### config.mk
export PLATFORM = asap7
export DESIGN_NAME = debounce_multi
export DESIGN_NICKNAME = d
export VERILOG_FILES = /design/src/rtl/debounce_multi.sv
export SDC_FILE = /design/constraint.sdc
export NUM_CORES = 1
export LEC_CHECK = 0
export BUFFER_PORTS_ARGS = -buffer_cell BUFx2_ASAP7_75t_R
export CORE_AREA = 0.5 0.5 11.4 11.6
export CORNER = TC
export CTS_CLUSTER_SIZE = 40
export DETAILED_ROUTE_END_ITERATION = 10
export DIE_AREA = 0 0 11.9 12.1
export PLACE_DENSITY = 0.85
export SLEW_MARGIN = 40
export SYNTH_ARGS = -nofsm -noshare
export SYNTH_HDL_FRONTEND = slang
export SYNTH_HIERARCHICAL = 1
export SYNTH_MINIMUM_KEEP_SIZE = 0
export SYNTH_SLANG_ARGS = --single-unit
### constraint.sdc
# times in ps, capacitances in fF
create_clock -name clk -period 489 [get_ports clk]
set_input_delay 48.9 -clock clk [delete_from_list [all_inputs] [get_ports clk]]
set_output_delay 48.9 -clock clk [all_outputs]
set_load 0.5 [all_outputs]
### src/rtl/debounce_multi.sv
// debounce_multi: N-channel push-button debouncer with edge-pulse outputs.
//
// Each raw button is synchronised to clk. Its debounced level changes only
// after the synchronised input has disagreed with the level for STABLE_CYCLES
// consecutive cycles. Every accepted change produces a registered one-cycle
// press or release pulse.
//
// Optional feature (compile-time macro LONG_PRESS_EN): a per-channel hold
// counter pulses long_press once per press, LONG_CYCLES cycles after the
// press pulse. With the macro undefined, long_press is tied to 0.
//
// Ports:
//   clk           in  1     rising-edge clock
//   rst_n         in  1     synchronous reset, active low
//   btn_in        in  N_CH  raw asynchronous button inputs
//   btn_level     out N_CH  debounced level, 1 = pressed
//   press_pulse   out N_CH  1-cycle pulse on an accepted 0->1 of btn_level
//   release_pulse out N_CH  1-cycle pulse on an accepted 1->0 of btn_level
//   long_press    out N_CH  1-cycle pulse after a hold of LONG_CYCLES

// One debounce channel.
module debounce_lane #(
  parameter int STABLE_CYCLES = 250000,
  parameter int SYNC_STAGES   = 2,
  parameter bit ACTIVE_LOW    = 1'b0,
  parameter int LONG_CYCLES   = 5000000
) (
  input  logic clk,
  input  logic rst_n,
  input  logic btn_raw,
  output logic level,
  output logic press,
  output logic release_p,
  output logic long_press
);
  localparam int CW = $clog2(STABLE_CYCLES + 1);
  // Raw value meaning "not pressed"; also the polarity flip after the chain.
  localparam logic IDLE_RAW = ACTIVE_LOW;

  if (STABLE_CYCLES < 1 || SYNC_STAGES < 2 || LONG_CYCLES < 1) begin : g_bad_params
    $error("debounce_lane: illegal parameter value");
  end

  logic [SYNC_STAGES-1:0] sync_q;
  logic [CW-1:0]          cnt;
  logic                   s;
  logic                   accept;

  always_ff @(posedge clk) begin
    if (!rst_n) sync_q <= {SYNC_STAGES{IDLE_RAW}};
    else        sync_q <= {sync_q[SYNC_STAGES-2:0], btn_raw};
  end

  assign s = sync_q[SYNC_STAGES-1] ^ IDLE_RAW;
  // s can only disagree with level in one direction, so cnt is simply the
  // length of the current run of disagreement.
  assign accept = (s != level) && (cnt == CW'(STABLE_CYCLES - 1));

  always_ff @(posedge clk) begin
    if (!rst_n) begin
      level     <= 1'b0;
      cnt       <= '0;
      press     <= 1'b0;
      release_p <= 1'b0;
    end else begin
      press     <= accept & s;
      release_p <= accept & ~s;
      if (accept) level <= s;
      if (s == level || accept) cnt <= '0;
      else                      cnt <= cnt + CW'(1);
    end
  end

`ifdef LONG_PRESS_EN
  localparam int HW = $clog2(LONG_CYCLES + 1);
  logic [HW-1:0] hold;

  // hold counts cycles since the press became visible; saturation at
  // LONG_CYCLES keeps the pulse to exactly one per press.
  always_ff @(posedge clk) begin
    if (!rst_n) begin
      hold       <= '0;
      long_press <= 1'b0;
    end else begin
      long_press <= level && (hold == HW'(LONG_CYCLES - 1));
      if (!level)                         hold <= '0;
      else if (hold != HW'(LONG_CYCLES))  hold <= hold + HW'(1);
    end
  end
`else
  assign long_press = 1'b0;
`endif

endmodule

module debounce_multi #(
  parameter int N_CH          = 4,
  parameter int STABLE_CYCLES = 250000,
  parameter int SYNC_STAGES   = 2,
  parameter bit ACTIVE_LOW    = 1'b0,
  parameter int LONG_CYCLES   = 5000000
) (
  input  logic            clk,
  input  logic            rst_n,
  input  logic [N_CH-1:0] btn_in,
  output logic [N_CH-1:0] btn_level,
  output logic [N_CH-1:0] press_pulse,
  output logic [N_CH-1:0] release_pulse,
  output logic [N_CH-1:0] long_press
);

  debounce_lane #(
    .STABLE_CYCLES (STABLE_CYCLES),
    .SYNC_STAGES   (SYNC_STAGES),
    .ACTIVE_LOW    (ACTIVE_LOW),
    .LONG_CYCLES   (LONG_CYCLES)
  ) u_lane [N_CH-1:0] (
    .clk        (clk),
    .rst_n      (rst_n),
    .btn_raw    (btn_in),
    .level      (btn_level),
    .press      (press_pulse),
    .release_p  (release_pulse),
    .long_press (long_press)
  );

endmodule

==> results of run 1 <==
worst max-delay path by stage:
stage                                 from           endpoint  slack [ps]
final                     u_lane[1]/cnt[0]  u_lane[1]/cnt[13]         215
after global routing      u_lane[0]/cnt[0]  u_lane[0]/cnt[13]         208
after CTS                 u_lane[1]/cnt[0]  u_lane[1]/cnt[13]         216
after detailed placement  u_lane[2]/cnt[0]  u_lane[2]/cnt[13]         220
after global placement    u_lane[1]/cnt[0]  u_lane[1]/cnt[13]         224
after floorplan           u_lane[0]/cnt[0]  u_lane[0]/cnt[13]         228
per-stage QoR:
| step | hold slack, ps | setup WS (ps) | area (sq um) | cells |
|---|---|---|---|---|
| global placement | 60.41 | 224.4 | 66.21 | 533 |
| global route | 10.54 | 208.4 | 68.57 | 553 |
| detailed placement | 60.88 | 220.1 | 66.21 | 533 |
| CTS | 13.24 | 216.0 | 68.57 | 553 |
| finish | 14.95 | 214.6 | 68.57 | 553 |
| floorplan | 50.75 | 227.8 | 63.98 | 452 |
power by group through the flow:
stage,logic [mW],registers (mW),clock network [mW]
3_5_place_dp,0.00770,0.233,0
2_1_floorplan,0.00631,0.233,0
5_1_grt,0.00867,0.223,0.158
4_1_cts,0.00827,0.223,0.151
6_report,0.00824,0.223,0.150
3_3_place_gp,0.00758,0.233,0
sequential cells by signal (all words and copies together), names as in the netlist:
signal / count
u_lane/cnt: 72
u_lane/level: 4
u_lane/press: 4
u_lane/release_p: 4
u_lane/sync_q: 8
per-layer routing:
layer	global-route usage	vias to the layer above	wire, microns
M2	0.1914	2100	373
M1	-	1577	-
M7	0	-	0
M5	0.02356	0	16
M4	0.02536	23	60
M6	0	0	0
M3	0.1554	164	447
final cells by class:
type	instances	share of cell area
Clock buffer	13	0.02615
Tie cell	4	0.002552
Inverter	44	0.02807
Sequential cell	92	0.3912
Clock inverter	3	0.004040
Timing Repair Buffer	21	0.02233
Multi-Input combinational cell	296	0.4916
Tap cell	80	0.03402
logic make-up after synthesis:
logic type	Yosys count	share of synthesized area
flops	92	0.4193
xor+xnor	36	0.09116
other cells	4	0.002735
simple gates	208	0.3145
compound gates	52	0.1212
buf+inv	60	0.05105
cell usage in the layout, fill, tap and decap left out, drive strengths merged:
cell type,Yosys,layout
DFFHQN,92,92
NOR2,52,52
INV,44,47
BUF,16,34
OR3,32,32
AND3,28,28
OR4,24,24
XNOR2,24,24
OAI21,20,20
NAND2,16,16
XOR2,12,12
AND2,12,12
OR5,12,12
AOI21,12,12
NOR3,12,12
OR2,8,8
AND5,8,8
OA31,8,8
AND4,4,4
AO31,4,4
OA21,4,4
OA221,4,4
TIELO,4,4
critical path: stages, from the launching register on:
cell and delay (ps):
DFFHQNx1 71, OR5x1 73, OR4x2 64, OR3x1 37, AOI21x1 14
==> key figures, run 1 <==
Clock network
  • Sink Count: 92
  • Worst-Skew Late Latency: 66 ps
  • CTS tree: done
  • CTS-repair resized insts: 0
  • Clock slew at reported path FFs: 27 ps
  • Root Driver: BUFx4
  • Clock tree buffer depth: 2
  • Setup bufs post-CTS: 0
  • H-tree depth: 3
  • Hold-fix buffers, CTS: 4
  • TritonCTS buffer count: 9

Timing
  • Max-slew headroom: 0.6274
  • Setup violators final: 0
  • Total negative setup slack: 0 ps
  • F_max: 3644 MHz
  • Final Hold Viols: 0
  • RSZ-0062 raised after global routing: false
  • Tcrit/Tclk final: 0.5612
  • Worst-Margin Slew: 119.2 ps
  • Tmin final: 274.4 ps
  • Final Skew: 4.573 ps
  • Max Slew Vio Count: 0

Worst setup path
  • CP max FO: 7
  • Worst R2R Start: u_lane[1]/cnt[0]
  • Flop2flop setup slack: 215 ps
  • Crit path DAT: 324 ps
  • Crit path capture type: flop
  • FF-to-FF path depth: 4
  • Crit path required time: 539 ps
  • Reg-to-reg endpoint: u_lane[1]/cnt[13]
  • Critical path type: reg -> reg
  • CP Launch Type: flop

Die
  • Starting Density: 0.5458
  • I/O pin total: 22
  • DIE WIDTH: 11.90 microns
  • Core box area: 117.2 sq um
  • Num rows: 40
  • Die Ht: 12.10 microns
  • Die ar.: 144.0 sq um

Power
  • Total Power: 0.3811 mW
  • P per Cell Area: 5557 mW/mm^2
  • Clock power share: 0.393
  • Switching Fraction: 0.2173
  • VDD IR max: 4.451 mV
  • Sequential share of power: 0.585
  • Switch Pwr: 0.08282 mW
  • Internal power: 0.2982 mW
  • Leakage power: 56.08 nW
  • Comb pwr share: 0.022

Routing
  • Initial DRC count: 98
  • Antenna viol nets, final: 0
  • DRC Markers: 0
  • Post-Route WL: 898 microns
  • Via density: 6.987
  • First-pass iteration count of the detailed router: 3
  • Vias: 3,864
  • Per-cell routed wire length: 1.624 microns

Logic synthesis
  • Syn. warnings: 36
  • Most frequent cell after synthesis: DFFHQNx1
  • Synth top cells by count: DFFHQNx1 (92), NOR2x1 (52), INVx1 (44)
  • Syn Inst Count: 452
  • Seq/Total Area, Yosys: 0.4193
  • Syn nets: 458
  • Number of library cell types mapped by synthesis: 26
  • Most used DFF post-synth: DFFHQNx1
  • Synth async-reset ratio: 0
  • Yosys reg bits: 92
  • Area fraction of the dominant cell type after synthesis: 0.4193
  • Area contributors post-synth: DFFHQNx1 (42%), NOR2x1 (7.1%), XNOR2x2 (5.0%)
  • Syn_area_per_cell: 0.1415 sq um
  • Post-synthesis cell area: 63.98 sq um
  • Synth area leader: DFFHQNx1

Layout
  • Share of post-route cells with drive strength above 1: 0.2389
  • Reg area: 26.83 sq um
  • Multi-input logic area: 33.71 sq um
  • Fill count: 540
  • Final core utilization: 0.5850
  • Ant. Diodes: 0
  • Area grow syn2layout: 7.179%
  • # nets final: 474

Global route
  • Largest net degree at the start of global routing: 29
  • Global-route usage over all layers: 0.08054
  • Vias in the first global route: 3,672
  • First-pass GRT wire length: 1542 microns
  • Gr ovfl total: 0

Worst hold path
  • Hold WC Path Type: in -> reg
  • Hold worst-path end: u_lane[0]/sync_q[0]
  • Hold depth: 3
  • Hold wc startpoint: btn_in[0]

Flow run
  • Max Cap Viol: 0

Placed design
  • Number of buffers added on ports: 17
  • Placer Congestion: 0.5076
  • HPWL Detailed: 647.2 microns

Run status
  • Status: finished clean
(Power assumes the default switching activity.)
==> inputs of run 2 (changes only) <==
==> constraint.sdc (replaced) <==
# times in ps, capacitances in fF
create_clock -name clk -period 280 [get_ports clk]
set_input_delay 28 -clock clk [delete_from_list [all_inputs] [get_ports clk]]
set_output_delay 28 -clock clk [all_outputs]
set_load 0.5 [all_outputs]
==> key figures, run 2 (synthesized netlist as in run 1, its figures left out) <==
Placed design
  • Dpl ws: 28.36 ps
  • Number of buffers added on ports: 17
  • Placer Congestion: 0.4958
  • DP Area: 68.66 sq um
  • HPWL Detailed: 676.7 microns

Clock network
  • Root Driver: BUFx4
  • CTS tree: done
  • Hold-fix buffers, CTS: 8
  • H-tree depth: 3
  • CTS-repair resized insts: 0
  • Clock slew at reported path FFs: 34 ps
  • Sink Count: 92
  • Clock tree buffer depth: 2
  • Setup bufs post-CTS: 0
  • Worst-Skew Late Latency: 69 ps
  • TritonCTS buffer count: 9

Power
  • Switching Fraction: 0.2688
  • Leakage power: 61.56 nW
  • Clock power share: 0.376
  • Sequential share of power: 0.598
  • P per Cell Area: 9012 mW/mm^2
  • Switch Pwr: 0.1747 mW
  • Internal power: 0.4750 mW
  • VDD IR max: 6.431 mV
  • Comb pwr share: 0.026

Worst setup path
  • Critical path type: reg -> reg
  • CP max stage cell: DFFHQNx1
  • Max incr delay on CP: 79 ps
  • Crit path required time: 342 ps
  • CP Launch Type: flop
  • CP max FO: 14
  • Crit path DAT: 323 ps
  • Crit path capture type: flop
  • CP Buf/Inv Count: 0
  • Cell breakdown of the critical path: AND4x1 > AND5x1 > AO31x2 > NOR2x1
  • CP delay by family, top: simple AND/OR/NAND/NOR gates

Routing
  • Via density: 6.708
  • Post-Route WL: 936 microns
  • Initial DRC count: 87
  • First-pass iteration count of the detailed router: 4
  • Per-cell routed wire length: 1.600 microns
  • Antenna viol nets, final: 0
  • Vias: 3,924
  • DRC Markers: 0

Layout
  • Fin area: 72.10 sq um
  • Area grow syn2layout: 12.69%
  • Commonest non-fill, non-tap cell in the layout: DFFHQNx1
  • Ant. Diodes: 0
  • Share of post-route cells with drive strength above 1: 0.2871
  • Biggest register: u_lane/cnt
  • Max reg flops: 72
  • Top flop regs: u_lane/cnt: 72 flops, u_lane/sync_q: 8 flops
  • # nets final: 506
  • Leading cell types in the layout, fill and taps excluded: DFFHQNx1 (92), NOR2x1 (52), INVx1 (44)

Timing
  • Setup violators final: 0
  • Tcrit/Tclk final: 0.9330
  • Final Hold Viols: 0
  • Max-slew headroom: 0.6969
  • Worst hold margin: 6.731 ps
  • Total negative setup slack: 0 ps
  • Worst-Margin Slew: 96.99 ps
  • Max Slew Vio Count: 0
  • RSZ-0062 raised after global routing: false
  • Tmin final: 261.2 ps
  • F_max: 3828 MHz
  • Worst Setup Slack, final: 18.77 ps
  • Final Skew: 6.414 ps

Worst hold path
  • Hold WC Path Type: in -> reg

Global route
  • Largest net degree at the start of global routing: 23
  • Vias in the first global route: 3,839
  • Gr ovfl total: 0
  • First-pass GRT wire length: 1639 microns
  • Global-route usage over all layers: 0.08643

Die
  • Core box area: 117.2 sq um
  • I/O pin total: 22
  • Die Ht: 12.10 microns
  • Starting Density: 0.5458
  • Num rows: 40
  • Die ar.: 144.0 sq um
  • DIE WIDTH: 11.90 microns

Flow run
  • Max Cap Viol: 0

Run status
  • Status: finished clean
[run 2: routing by layer]
| metal | GRT usage | routed length (microns) | up-vias |
|---|---|---|---|
| M4 | 0.03163 | 55 | 19 |
| M3 | 0.1770 | 485 | 137 |
| M1 | - | - | 1642 |
| M2 | 0.1947 | 381 | 2126 |
| M5 | 0.01817 | 13 | 0 |
| M6 | 0 | 0 | 0 |
| M7 | 0 | 0 | - |
[run 2: layout make-up]
class / count / area, sq um
Tap cell: 80 / 2.333
Fill cell: 549 / 45.13
Clock inverter: 7 / 1.939
Sequential cell: 92 / 26.83
Tie cell: 4 / 0.1750
Timing Repair Buffer: 53 / 4.272
Multi-Input combinational cell: 296 / 33.71
Clock buffer: 9 / 0.9185
Inverter: 44 / 1.925
[run 2: metrics by stage]
step | utilization | std cells | total power [mW]
global placement | 0.5857 | 561 | 0.4206
CTS | 0.6151 | 585 | 0.6533
finish | 0.6151 | 585 | 0.6497
floorplan | - | 452 | 0.4172
global route | 0.6151 | 585 | 0.6653
detailed placement | 0.5857 | 561 | 0.4208
[run 2: worst min-delay path, cell delays in order]
cell    delay [ps]
BUFx2           15
BUFx2           17
BUFx2           17
AND2x2          18
[run 2: power by group through the flow]
stage          Combinational (mW)  Clock, mW  Sequential [mW]
3_3_place_gp               0.0147          0            0.406
2_1_floorplan              0.0110          0            0.406
6_report                   0.0168      0.245            0.388
5_1_grt                    0.0176      0.259            0.388
3_5_place_dp               0.0149          0            0.406
4_1_cts                    0.0168      0.248            0.388
[run 2: worst paths after layout]
path	from	endpoint	slack, ps	depth (start not counted)
worst max-delay path	u_lane[3]/cnt[11]	u_lane[3]/cnt[9]	19	4
worst min-delay path	btn_in[1]	u_lane[1]/sync_q[0]	7	4
worst max register to register	u_lane[3]/cnt[11]	u_lane[3]/cnt[9]	19	4
worst min register to register	u_lane[0]/sync_q[0]	u_lane[0]/sync_q[1]	59	2
==> inputs of run 3 (changes only) <==
--- a/config.mk
+++ b/config.mk
@@ -8,6 +8,7 @@
 export BUFFER_PORTS_ARGS = -buffer_cell BUFx2_ASAP7_75t_R
 export CORE_AREA = 0.5 0.5 11.4 11.6
 export CORNER = TC
+export CTS_BUF_LIST = BUFx8_ASAP7_75t_R
 export CTS_CLUSTER_SIZE = 40
 export DETAILED_ROUTE_END_ITERATION = 10
 export DIE_AREA = 0 0 11.9 12.1
==> constraint.sdc (replaced) <==
# times in ps, capacitances in fF
create_clock -name clk -period 296 [get_ports clk]
set_input_delay 29.6 -clock clk [delete_from_list [all_inputs] [get_ports clk]]
set_output_delay 29.6 -clock clk [all_outputs]
set_load 0.5 [all_outputs]
==> key figures, run 3 (synthesized netlist as in run 1, its figures left out) <==
Layout
  • Max reg flops: 72
  • Biggest register: u_lane/cnt
  • Fill count: 546
  • Commonest non-fill, non-tap cell in the layout: DFFHQNx1
  • Top flop regs: u_lane/cnt: 72 flops, u_lane/sync_q: 8 flops
  • Fin area: 69.85 sq um
  • Leading cell types in the layout, fill and taps excluded: DFFHQNx1 (92), NOR2x1 (52), INVx1 (46)
  • # nets final: 485
  • Ant. Diodes: 0
  • Share of post-route cells with drive strength above 1: 0.2521
  • Final core utilization: 0.5959
  • Area grow syn2layout: 9.184%

Die
  • Die Ht: 12.10 microns
  • Starting Density: 0.5458
  • DIE WIDTH: 11.90 microns
  • Core box area: 117.2 sq um
  • I/O pin total: 22
  • Num rows: 40
  • Die ar.: 144.0 sq um

Placed design
  • Placer Congestion: 0.5206
  • DP Area: 67.17 sq um
  • Number of buffers added on ports: 17
  • HPWL Detailed: 636.8 microns

Clock network
  • Clock tree buffer depth: 2
  • Clock slew at reported path FFs: 20 ps
  • CTS tree: done
  • Worst-Skew Late Latency: 56 ps
  • Sink Count: 92
  • Root Driver: BUFx8
  • H-tree depth: 3
  • TritonCTS buffer count: 9

Timing
  • Max Slew Vio Count: 0
  • Worst-Margin Slew: 110.4 ps
  • Final Skew: 3.894 ps
  • Max-slew headroom: 0.6550
  • Tmin final: 265.5 ps
  • Total negative setup slack: 0 ps
  • RSZ-0062 raised after global routing: false
  • Setup violators final: 0
  • Tcrit/Tclk final: 0.8970
  • Final Hold Viols: 0
  • F_max: 3767 MHz

Worst hold path
  • Hold WC Path Type: in -> reg
  • Hold wc startpoint: btn_in[1]

Power
  • P per Cell Area: 9354 mW/mm^2
  • VDD IR max: 6.432 mV
  • Leakage power: 58.74 nW

Run status
  • Status: finished clean

Worst setup path
  • Cell breakdown of the critical path: OR5x1 > OR4x2 > OR3x1 > AOI21x1
  • CP Launch Type: flop
  • Critical path startpoint: u_lane[2]/cnt[3]
  • Crit path DAT: 305 ps
  • CP max FO: 7
  • Critical path type: reg -> reg
  • CP max stage cell: OR5x1
  • Crit path capture type: flop
  • Crit path required time: 335 ps
  • Worst R2R Start: u_lane[2]/cnt[3]
  • Max incr delay on CP: 71 ps

Routing
  • Via density: 6.654
  • Post-Route WL: 880 microns
  • Initial DRC count: 102
  • DRC Markers: 0
  • First-pass iteration count of the detailed router: 4
  • Vias: 3,753
  • Antenna viol nets, final: 0
  • Per-cell routed wire length: 1.560 microns

Global route
  • Gr ovfl total: 0
  • Vias in the first global route: 3,526
  • Largest net degree at the start of global routing: 29
  • Global-route usage over all layers: 0.08047
  • First-pass GRT wire length: 1531 microns

Flow run
  • Max Cap Viol: 0
[run 3: changes by cell type in the layout (fill, tap and decap cells not counted)]
cell          delta
BUFx2            -4
BUFx3           -17
BUFx4            -9
BUFx8           +12
CKINVDCx6p67     -4
CKINVDCx8        -1
INVx1            +2
INVx5            +1
INVx6            -1
[run 3: through the flow]
stage          std cells  total power, mW  setup slack [ps]  hold slack [ps]
2_1_floorplan        452           0.3946             34.84            31.45
3_3_place_gp         544           0.3975             36.30            52.28
3_5_place_dp         544           0.3977             30.47            52.52
4_1_cts              564           0.6570             30.61            8.278
5_1_grt              564           0.6678             23.69            7.444
6_report             564           0.6534             30.50            9.273
[run 3: final cells by class]
type	instances	area [sq um]	area share
Clock buffer	12	2.100	0.03006
Clock inverter	4	0.2916	0.004174
Inverter	44	1.925	0.02755
Multi-Input combinational cell	296	33.71	0.4826
Sequential cell	92	26.83	0.3841
Tap cell	80	2.333	0.03340
Tie cell	4	0.1750	0.002505
Timing Repair Buffer	32	2.493	0.03569
[run 3: path summary, 6_finish.rpt]
| path | endpoint | slack (ps) | cells after the start |
|---|---|---|---|
| max | u_lane[2]/cnt[13] | 31 | 4 |
| min | u_lane[1]/sync_q[0] | 9 | 3 |
| max reg2reg | u_lane[2]/cnt[13] | 31 | 4 |
| min reg2reg | u_lane[3]/sync_q[1] | 61 | 2 |
[run 3: layer usage]
metal,track usage,vias up,routed length [microns]
M7,0,-,0
M6,0,0,0
M5,0.02725,0,19
M4,0.02422,19,44
M3,0.1522,108,434
M2,0.1925,2027,381
M1,-,1599,-
[run 3: power by group]
group          switching [mW]  internal (mW)  total [mW]
sequential            0.00123          0.369       0.371
combinational         0.00849        0.00604      0.0146
clock                   0.126          0.143       0.268
total                   0.135          0.518       0.653
[run 3: critical path: cells and delay by family, from the launching register on]
family           cells  cell delay, ps
AO/OA/AOI/OAI        1              12
AND/OR/NAND/NOR      3             171
flip-flops           1              65
[run 3: what timing repair did]
item / CTS / global route
endpoints found under the hold margin: 4 / 0
setup buffers: 0 / 0
hold buffers: 4 / 0
gates resized for setup: 0 / 0
endpoints found under the setup margin: 0 / 0
